### src/rtl/matrix_uart_printer.sv
// matrix_uart_printer
//
// Reads an M x N matrix row-major from a synchronous-read matrix memory and
// prints it as unsigned decimal ASCII over a byte stream toward uart_tx.
// Elements in a row are separated by a single space. Every row ends with
// CR LF. Values above 99999 print as a single '#'.
//
// Byte handshake: a byte moves on the cycle where tx_valid and tx_ready are
// both high. Once tx_valid rises, tx_valid and tx_data stay unchanged until
// that cycle. Only one byte is ever outstanding. The sink may hold tx_ready
// low for any length of time.
//
// Ports:
//   clk, rst            clock, asynchronous active-high reset
//   en                  enable; low returns the block to IDLE on the next edge
//   start               request, only looked at in IDLE
//   base_addr           matrix base address, latched on an accepted start
//   dim_m, dim_n        row / column counts, latched on an accepted start
//   rd_en, rd_addr      memory read strobe and address (base + linear index)
//   rd_data             read data, valid one cycle after rd_en
//   tx_valid, tx_data   byte toward uart_tx
//   tx_ready            uart_tx can take a byte
//   busy                high from an accepted start until the DONE/ERR exit
//   done                one-cycle pulse after the last LF is sent
//   err                 one-cycle pulse when the dimensions are illegal
module matrix_uart_printer #(
    parameter int ADDR_W  = 9,
    parameter int DATA_W  = 32,
    parameter int MAX_DIM = 5
) (
    input  logic              clk,
    input  logic              rst,
    input  logic              en,
    input  logic              start,
    input  logic [ADDR_W-1:0] base_addr,
    input  logic [2:0]        dim_m,
    input  logic [2:0]        dim_n,
    output logic              rd_en,
    output logic [ADDR_W-1:0] rd_addr,
    input  logic [DATA_W-1:0] rd_data,
    output logic              tx_valid,
    output logic [7:0]        tx_data,
    input  logic              tx_ready,
    output logic              busy,
    output logic              done,
    output logic              err
);

    typedef enum logic [3:0] {
        S_IDLE, S_RD_REQ, S_RD_WAIT, S_CONV, S_EMIT,
        S_SEP, S_CR, S_LF, S_DONE, S_ERR
    } state_t;

    localparam logic [2:0]        MAX_D   = 3'(MAX_DIM);
    localparam logic [DATA_W-1:0] MAX_VAL = DATA_W'(17'd99999);

    state_t              state_q, state_d;
    logic [ADDR_W-1:0]   base_q, base_d;
    logic [ADDR_W-1:0]   idx_q, idx_d;
    logic [2:0]          m_q, m_d;
    logic [2:0]          n_q, n_d;
    logic [2:0]          row_q, row_d;
    logic [2:0]          col_q, col_d;
    logic [DATA_W-1:0]   val_q, val_d;
    logic [2:0]          place_q, place_d;
    logic [3:0]          digit_q, digit_d;
    logic                started_q, started_d;
    logic [7:0]          byte_q, byte_d;
    logic [DATA_W-1:0]   pow_cur;
    logic                dims_bad;

    // Decimal place weight, place 4 = ten-thousands down to place 0 = units.
    function automatic logic [16:0] pow10(input logic [2:0] p);
        case (p)
            3'd4:    pow10 = 17'd10000;
            3'd3:    pow10 = 17'd1000;
            3'd2:    pow10 = 17'd100;
            3'd1:    pow10 = 17'd10;
            default: pow10 = 17'd1;
        endcase
    endfunction

    assign pow_cur  = DATA_W'(pow10(place_q));
    assign dims_bad = (dim_m == 3'd0) || (dim_m > MAX_D) ||
                      (dim_n == 3'd0) || (dim_n > MAX_D);

    always_ff @(posedge clk or posedge rst) begin
        if (rst) begin
            state_q   <= S_IDLE;
            base_q    <= '0;
            idx_q     <= '0;
            m_q       <= '0;
            n_q       <= '0;
            row_q     <= '0;
            col_q     <= '0;
            val_q     <= '0;
            place_q   <= '0;
            digit_q   <= '0;
            started_q <= 1'b0;
            byte_q    <= '0;
        end else begin
            state_q   <= state_d;
            base_q    <= base_d;
            idx_q     <= idx_d;
            m_q       <= m_d;
            n_q       <= n_d;
            row_q     <= row_d;
            col_q     <= col_d;
            val_q     <= val_d;
            place_q   <= place_d;
            digit_q   <= digit_d;
            started_q <= started_d;
            byte_q    <= byte_d;
        end
    end

    always_comb begin
        state_d   = state_q;
        base_d    = base_q;
        idx_d     = idx_q;
        m_d       = m_q;
        n_d       = n_q;
        row_d     = row_q;
        col_d     = col_q;
        val_d     = val_q;
        place_d   = place_q;
        digit_d   = digit_q;
        started_d = started_q;
        byte_d    = byte_q;

        case (state_q)
            S_IDLE: begin
                if (start && en) begin
                    base_d  = base_addr;
                    m_d     = dim_m;
                    n_d     = dim_n;
                    row_d   = '0;
                    col_d   = '0;
                    idx_d   = '0;
                    state_d = dims_bad ? S_ERR : S_RD_REQ;
                end
            end
            S_RD_REQ: state_d = S_RD_WAIT;
            S_RD_WAIT: begin
                val_d     = rd_data;
                place_d   = 3'd4;
                digit_d   = '0;
                started_d = 1'b0;
                if (rd_data > MAX_VAL) begin
                    // Out of printable range: one '#' and no conversion.
                    byte_d  = 8'h23;
                    place_d = 3'd0;
                    state_d = S_EMIT;
                end else begin
                    state_d = S_CONV;
                end
            end
            S_CONV: begin
                // Repeated subtraction yields the digit for this place.
                if (val_q >= pow_cur) begin
                    val_d   = val_q - pow_cur;
                    digit_d = digit_q + 4'd1;
                end else if (digit_q != 4'd0 || started_q || place_q == 3'd0) begin
                    byte_d    = 8'h30 + {4'h0, digit_q};
                    started_d = 1'b1;
                    state_d   = S_EMIT;
                end else begin
                    // Leading zero: nothing to print, move to the next place.
                    place_d = place_q - 3'd1;
                    digit_d = '0;
                end
            end
            S_EMIT: begin
                if (tx_ready) begin
                    if (place_q != 3'd0) begin
                        place_d = place_q - 3'd1;
                        digit_d = '0;
                        state_d = S_CONV;
                    end else if (col_q < n_q - 3'd1) begin
                        state_d = S_SEP;
                    end else begin
                        state_d = S_CR;
                    end
                end
            end
            S_SEP: begin
                if (tx_ready) begin
                    col_d   = col_q + 3'd1;
                    idx_d   = idx_q + ADDR_W'(1);
                    state_d = S_RD_REQ;
                end
            end
            S_CR: begin
                if (tx_ready) state_d = S_LF;
            end
            S_LF: begin
                if (tx_ready) begin
                    if (row_q < m_q - 3'd1) begin
                        row_d   = row_q + 3'd1;
                        col_d   = '0;
                        idx_d   = idx_q + ADDR_W'(1);
                        state_d = S_RD_REQ;
                    end else begin
                        state_d = S_DONE;
                    end
                end
            end
            S_DONE:  state_d = S_IDLE;
            S_ERR:   state_d = S_IDLE;
            default: state_d = S_IDLE;
        endcase

        // Abort wins over everything else.
        if (!en) state_d = S_IDLE;
    end

    // Strobes are qualified by en so that an abort removes them at once,
    // not only after the state register has returned to IDLE.
    always_comb begin
        rd_en    = en && (state_q == S_RD_REQ);
        rd_addr  = rd_en ? (base_q + idx_q) : '0;
        tx_valid = en && (state_q == S_EMIT || state_q == S_SEP ||
                          state_q == S_CR   || state_q == S_LF);
        busy     = en && (state_q != S_IDLE) && (state_q != S_DONE);
        done     = en && (state_q == S_DONE);
        err      = en && (state_q == S_ERR);
        tx_data  = '0;
        if (tx_valid) begin
            case (state_q)
                S_SEP:   tx_data = 8'h20;
                S_CR:    tx_data = 8'h0D;
                S_LF:    tx_data = 8'h0A;
                default: tx_data = byte_q;
            endcase
        end
    end

endmodule

### config.mk
export PLATFORM = asap7
export DESIGN_NAME = matrix_uart_printer
export DESIGN_NICKNAME = d
export VERILOG_FILES = /design/src/rtl/matrix_uart_printer.sv
export SDC_FILE = /design/constraint.sdc
export NUM_CORES = 1
export LEC_CHECK = 0
export CAP_MARGIN = 0
export CELL_PAD_IN_SITES_DETAIL_PLACEMENT = 2
export CELL_PAD_IN_SITES_GLOBAL_PLACEMENT = 2
export CORE_MARGIN = 1.5
export CORE_UTILIZATION = 42
export CORNER = TC
export DETAILED_ROUTE_END_ITERATION = 10
export DONT_BUFFER_PORTS = 1
export HOLD_SLACK_MARGIN = 2.0
export PLACE_DENSITY_LB_ADDON = 0.12
export SETUP_SLACK_MARGIN = 50.0
export SLEW_MARGIN = 30
export SYNTH_ARGS = -nofsm -noshare
export SYNTH_HDL_FRONTEND = slang
export SYNTH_SLANG_ARGS = --single-unit
### constraint.sdc
# times in ps, capacitances in fF
create_clock -name clk -period 660 [get_ports clk]
set_clock_uncertainty 5 [all_clocks]
set_input_delay 66 -clock clk [delete_from_list [all_inputs] [get_ports clk]]
set_output_delay 66 -clock clk [all_outputs]
set_load 10 [all_outputs]
==> results.md, run 1 <==
* Clock Pin Slew Worst Setup and Hold Paths at roughly 30 ps
* Setup TNS at 0 ps
* Port Buffers at 0
* Worst Path Class, Setup: reg -> out
* Final wirelength at 2370 microns
* Row count at 53
* R2r endpoint: val_q[14]
* DP Wirelength at 1780 microns
* Achievable Freq at 1690 MHz
* Clk buf depth at 2
* HP Class: in -> reg
* Largest net degree at the start of global routing at 58
* Tightest Pin Transition at 184 ps
* GRT Total Usage at 9.22%
* # IOs at 74
* Utilization after layout at 47.1%
* Synthesized-area fraction occupied by adder cells at 1.88%
* Relative slew slack at 42.5%
* CTS sink cnt at 80
* Total gr overflow at 0
* WHS Endpoint: state_q[3]
* Starting Density at 43.0%
* Area Overhead vs Synth at 9.45%
* Hold Path Stages at 2
* Vias at roughly 7000
* Status: finished clean
* Main area contributors after synthesis: DFFASRHQNx1 34%, AO21x1 7.5%, OA21x2 5.2%, AND2x2 4.4%, AND3x1 4.3%
* Root Driver: BUFx4
* # DRC at 0
* Worst VDD drop at 2450 uV
* Placed Area at 93.6 sq um
* Lkg Pwr at 70.1 nW
* Synth area leader: DFFASRHQNx1
* Worst setup SP type: flop
* Avg Inst Size Synth at between 0.1 and 0.15 sq um
* R2R cell count at 14
* Diodes inserted at 0
* Most common cell in the netlist: DFFASRHQNx1
* CTS H-tree lvls at 3
* Post-synthesis register bit count at 80
* Post-synth top flop: DFFASRHQNx1
* Worst Setup End Kind: primary output
* CTS tree: done
* Tcrit/Tclk final at about nine tenths
* Slowest CP cell: DFFASRHQNx1
* Main combinational cell family by area after synthesis: compound AO/OA/AOI/OAI gates
* Most frequent CP cell: FAx1
* Share of layout cells above drive strength 1 at approximately 28%
* WP data required at just under 600 ps
* Final hold vios at 0
* Seq/Total Area, Yosys at approximately a third
* Die X at between 15 and 20 microns
* Post-synthesis simple-gate area fraction at 22.5%
* Core Region at 209 sq um
* Cells after synthesis at slightly below 700
* Worst-skew pair later-pin latency at 67 ps
* Die area at slightly above 300 sq um
* Fin crit period at 591 ps
* Max Fanout on Critical Path at 5
* Compound-Gate Fraction of Synth Area at 29.9%
* TritonCTS buffer count at 9
* Reg2Reg Launch Point: place_q[1]
* Synth warn at 1
* Top-area cell type share of the netlist area at 33.8%
* Synthesized area at about 90 sq um
* Drt first pass iters at 3
* Flop2flop setup slack at 88 ps
* Vias/cell at 7.87
* Hold wc startpoint: en
* Antenna-violating nets left at 0
* Final Cell Area at 98.3 sq um
* Slew Limit Fails at 0
* Number of max-cap violations at 0
* First-pass GRT wire length at 3650 microns
* Xor and xnor area share after synthesis at 4.47%
* RD Place Congestion at about 0.55
* RSZ-0062 raised after global routing: true
* Nets@finish at 838
* Async S/R FF share, synth at 100%
* Initial DRC count at 120
* Pwr dens at 10600 nW/um^2
* Post-synthesis cell type count at 40
* Crit-path cells: OR2x2 -> FAx1 -> FAx1 -> FAx1 -> FAx1 -> INVx1 -> FAx1 -> FAx1 -> XNOR2x2 -> XNOR2x2 -> AND2x4
* Post-synth top cells: 80 x DFFASRHQNx1, 77 x AO21x1, 70 x INVx1, 46 x OA21x2, 45 x AND2x2
* Die Height at between 15 and 20 microns
* # setup viols final at 0
* Vias in the first global route at 6535
* Arr. time, crit path at roughly 520 ps
* Crit-path max cell delay at approximately 80 ps
* Routed wire length per instance at 2.66 microns
## routing by layer
layer | vias to the layer above | wire, microns | share of wire (%) | global-route usage (%)
M7 | - | 0 | 0 | 0
M6 | 0 | 0 | 0 | 0
M5 | 2 | 70 | 3.0 | 2.26
M4 | 57 | 225 | 9.5 | 2.29
M3 | 351 | 1090 | 46 | 17.4
M2 | 4071 | 979 | 41 | 23.1
M1 | 2525 | - | - | -
## worst max path at each step
stage / from / to / slack [ps]
final: idx_q[0] / rd_addr[7] / 69
after global placement: place_q[1] / val_q[14] / 106
after global routing: idx_q[0] / rd_addr[7] / 49
after detailed placement: place_q[1] / val_q[14] / 97
after floorplan: place_q[2] / val_q[14] / 133
after CTS: idx_q[0] / rd_addr[7] / 56
## stage by stage
stage          std cells  total power, mW  setup slack (ps)  hold slack, ps
2_1_floorplan        770            0.884               133            49.3
3_3_place_gp         842            0.927               106            51.8
3_5_place_dp         842            0.941              97.0            51.7
4_1_cts              886             1.04              56.0            3.08
5_1_grt              890             1.08              48.7            2.97
6_report             890             1.04              68.9            5.51
## area by class of cell
type                       instances  area [sq um]
sequential                        80          30.3
timing repair buffer              41          3.41
clock buffer                      10          1.09
tie                               82          3.59
multi-input combinational        495          52.9
fill                            1371           110
tap                              106          3.09
inverter                          70          3.08
clock inverter                     6         0.831
## registers in the layout, indices dropped and copies added (netlist names)
name,count
started_q,1
byte_q,6
state_q,4
digit_q,4
idx_q,9
base_q,9
n_q,3
val_q,32
row_q,3
m_q,3
col_q,3
place_q,3
## timing repair
item | 4_1_cts | 5_1_grt
setup buffers | 0 | 3
endpoints found under the hold margin | 50 | 0
hold buffers | 28 | 0
resized for setup | 0 | 2
setup endpoints to repair | 0 | 2
## placed cells by master, fill, tap and decap left out, drive strengths merged, types with 2 or more instances in the layout
master,instances
NAND2,40
TIEHI,80
OAI21,17
XNOR2,17
NOR2,17
AND5,7
AO22,15
DFFASRHQN,80
BUF,51
AND3,44
AO32,8
AO21,77
OA22,2
OAI22,14
AO211,3
AND4,14
AND2,48
OR2,15
AOI21,22
AOI211,4
FA,7
OR5,5
INV,75
XOR2,8
AO221,6
AOI22,4
OR4,7
OA211,21
MAJ,2
OA21,46
TIELO,2
OR3,22
## critical path, delay by kind of cell, from the launching register on
family	cells	cell delay, ps
and+or+nand+nor	2	62
DFF	1	80
xor gates and xnor gates	2	73
buffers and inverters	1	21
adders and majority gates	6	214
## power breakdown
part	switching [mW]	internal [mW]	leakage (nW)	total, mW
logic	0.352	0.311	54.6	0.663
registers	0.0807	0.203	13.3	0.284
clock network	0.0590	0.0354	2.09	0.0944
total	0.492	0.550	70.1	1.04
## cells by family (layout without fill, tap and decap cells)
logic type | after synthesis | after routing
AO/OA/AOI/OAI | 241 | 241
AND/OR/NAND/NOR | 220 | 220
buffers and inverters | 113 | 127
flip-flops | 80 | 80
XOR/XNOR | 25 | 25
adder cells (fa/ha/maj) | 9 | 9
other | 2 | 82
(Power assumes the default switching activity.)
==> inputs of run 2 (changes only) <==
--- a/constraint.sdc
+++ b/constraint.sdc
@@ -4,3 +4,3 @@
 set_input_delay 66 -clock clk [delete_from_list [all_inputs] [get_ports clk]]
 set_output_delay 66 -clock clk [all_outputs]
-set_load 10 [all_outputs]
+set_load 2 [all_outputs]
==> results.md, run 2 (same netlist as run 1, synthesis figures left out) <==
* Status: finished clean
* Die X at 17.6 microns (unchanged)
* # setup viols final at 0 (unchanged)
* Worst VDD drop at 2440 uV (-0.46%)
* First-pass GRT wire length at 3680 microns (+0.80%)
* WL M2 at 1010 microns (+3.1%)
* Vias in the first global route at 6689 (+2.4%)
* Hold wc startpoint: en
* Clk buf depth at 2 (unchanged)
* Slowest CP cell: DFFASRHQNx1
* Worst setup SP type: flop
* R2r endpoint: val_q[14]
* Vias/cell at 7.82 (-0.69%)
* Core Region at 209 sq um (unchanged)
* Filler instances at 1382 (+0.80%)
* Max layer used: M5
* WHS Endpoint: state_q[3]
* Clk pwr share at 8.9% (-0.2 points)
* Setup TNS at 0 ps (unchanged)
* Vias at 6942 (-0.91%)
* Final wirelength at 2370 microns (+0.25%)
* Biggest register: val_q
* Area Overhead vs Synth at 8.98%
* Worst Setup End Kind: primary output
* Routed wire length per instance at 2.67 microns (+0.48%)
* R2R cell count at 14 (unchanged)
* Initial DRC count at 161 (+34%)
* Reg2Reg Launch Point: place_q[1]
* Inst Count DP at 842 (unchanged)
* Int Power at 547 uW (-0.50%)
* Share of layout cells above drive strength 1 at 28.3% (-0.18 points)
* Placed Area at 93.6 sq um (unchanged)
* CTS H-tree lvls at 3 (unchanged)
* Die area at 311 sq um (unchanged)
* Largest registers: val_q x32, base_q x9, idx_q x9
* Relative slew slack at 49.1% (+6.6 points)
* Arr. time, crit path at 507 ps (-13 ps)
* WHS at 7.48 ps (+1.97 ps)
* Tightest Pin Transition at 163 ps (-21.0 ps)
* Largest net degree at the start of global routing at 68 (+17%)
* Final Cell Area at 97.9 sq um (-0.43%)
* Number of max-cap violations at 0 (unchanged)
* Clock Pin Slew Worst Setup and Hold Paths at 27 ps (-3 ps)
* Fin crit period at 578 ps (-13.3 ps)
* Most frequent cells in the layout: 80 x DFFASRHQNx1, 80 x TIEHIx1, 77 x AO21x1, 69 x INVx1, 46 x OA21x2
* # IOs at 74 (unchanged)
* Slew Limit Fails at 0 (unchanged)
* DP Wirelength at 1760 microns (-1.0%)
* Worst-skew pair later-pin latency at 67 ps (about the same)
* M3 wire len at 1090 microns (-0.37%)
* M4 WL at 207 microns (-8.0%)
* Total gr overflow at 0 (unchanged)
* HP Class: in -> reg
* Max Fanout on Critical Path at 5 (unchanged)
* Crit-path cells: OR2x2 -> FAx1 -> FAx1 -> FAx1 -> FAx1 -> INVx1 -> FAx1 -> FAx1 -> XNOR2x2 -> XNOR2x2 -> AND2x2
* # DRC at 0 (unchanged)
* Flop2flop setup slack at 93 ps (+5 ps)
* Pwr dens at 10300 nW/um^2 (-2.6%)
* Tcrit/Tclk final at 87.5% (-2.0 points)
* Final hold vios at 0 (unchanged)
* RD Place Congestion at 0.550 (-0.65%)
* Crit-path max cell delay at 83 ps (+3 ps)
* Drt first pass iters at 4 (+1)
* Hold Path Stages at 2 (unchanged)
* Row count at 53 (unchanged)
* Port Buffers at 0 (unchanged)
* Switching power at 462 uW (-5.9%)
* WP data required at 589 ps (about the same)
* Max reg flops at 32 (unchanged)
* Sw Share at 45.8% (-1.4 points)
* Starting Density at 43.0% (unchanged)
* CTS tree: done
* Flop pwr share at 27.9% (+0.7 points)
* TritonCTS buffer count at 9 (unchanged)
* Antenna-violating nets left at 0 (unchanged)
* Lkg Pwr at 69.7 nW (-0.57%)
* Comb power frac at 63.2% (-0.5 points)
* CTS sink cnt at 80 (unchanged)
* Cts repair resizes at 0 (unchanged)
* GRT Total Usage at 9.31% (+0.084 points)
* Finished Layout Cells at 888 (-0.22%)
* Most frequent CP cell: FAx1
* Achievable Freq at 1730 MHz (+2.3%)
* RSZ-0062 raised after global routing: false
* Worst Path Class, Setup: reg -> out
* Nets@finish at 837 (-0.12%)
* Die Height at 17.6 microns (unchanged)
* Root Driver: BUFx4
* Diodes inserted at 0 (unchanged)
==> run 2: cell types whose count changed in the layout (fill, tap and decap cells not counted), sizes merged <==
cell     change
INV          -1
CKINVDC      -1
==> run 2: how the worst max path moves through the flow <==
stage | depth (start not counted) | endpoint | start | slack, ps
floorplan | 16 | val_q[14] | place_q[2] | 133
CTS | 11 | rd_addr[7] | idx_q[0] | 76
finish | 11 | rd_addr[7] | idx_q[0] | 82
global placement | 14 | val_q[14] | place_q[1] | 107
detailed placement | 14 | val_q[14] | place_q[1] | 98
global route | 11 | rd_addr[7] | idx_q[0] | 59
==> run 2: routing by layer <==
layer	vias up	global-route usage (%)
M6	0	0
M2	4027	23.4
M3	348	17.2
M5	0	2.35
M4	45	2.65
M7	-	0
M1	2522	-
==> run 2: power groups by stage <==
stage | logic [mW] | clock network, mW | registers, mW
2_1_floorplan | 0.605 | 0 | 0.255
3_3_place_gp | 0.621 | 0 | 0.283
3_5_place_dp | 0.632 | 0 | 0.285
4_1_cts | 0.638 | 0.0913 | 0.281
5_1_grt | 0.669 | 0.0956 | 0.287
6_report | 0.638 | 0.0898 | 0.281
==> run 2: what timing repair did <==
action                                  in CTS  in global routing
hold endpoints to repair                    40                  1
setup buffers                                0                  0
endpoints found under the setup margin       0                  0
hold buffers                                28                  1
==> run 2: final cells by class <==
class	instances	area [sq um]	area share, %
clock buffers	11	1.20	1.22
clock inverters	4	0.350	0.358
inverters	70	3.08	3.14
multi-input cells	495	52.8	53.9
flip-flops and latches	80	30.3	31.0
well taps	106	3.09	3.16
tie cells	82	3.59	3.67
repair buffers	40	3.48	3.56
==> run 2: worst max-delay path: cells and delay by family (launching register included) <==
family                   cells  cell delay [ps]
XOR/XNOR                     2               72
adder cells (fa/ha/maj)      6              207
buffers and inverters        1               20
flip-flops                   1               83
AND/OR/NAND/NOR              2               58
==> run 2: stage by stage <==
| stage | utilization [%] | power, mW | setup WS (ps) |
|---|---|---|---|
| global placement | 44.9 | 0.903 | 107 |
| finish | 46.9 | 1.01 | 82.2 |
| detailed placement | 44.9 | 0.917 | 98.0 |
| CTS | 46.6 | 1.01 | 76.0 |
| floorplan | - | 0.860 | 133 |
| global route | 46.9 | 1.05 | 58.6 |
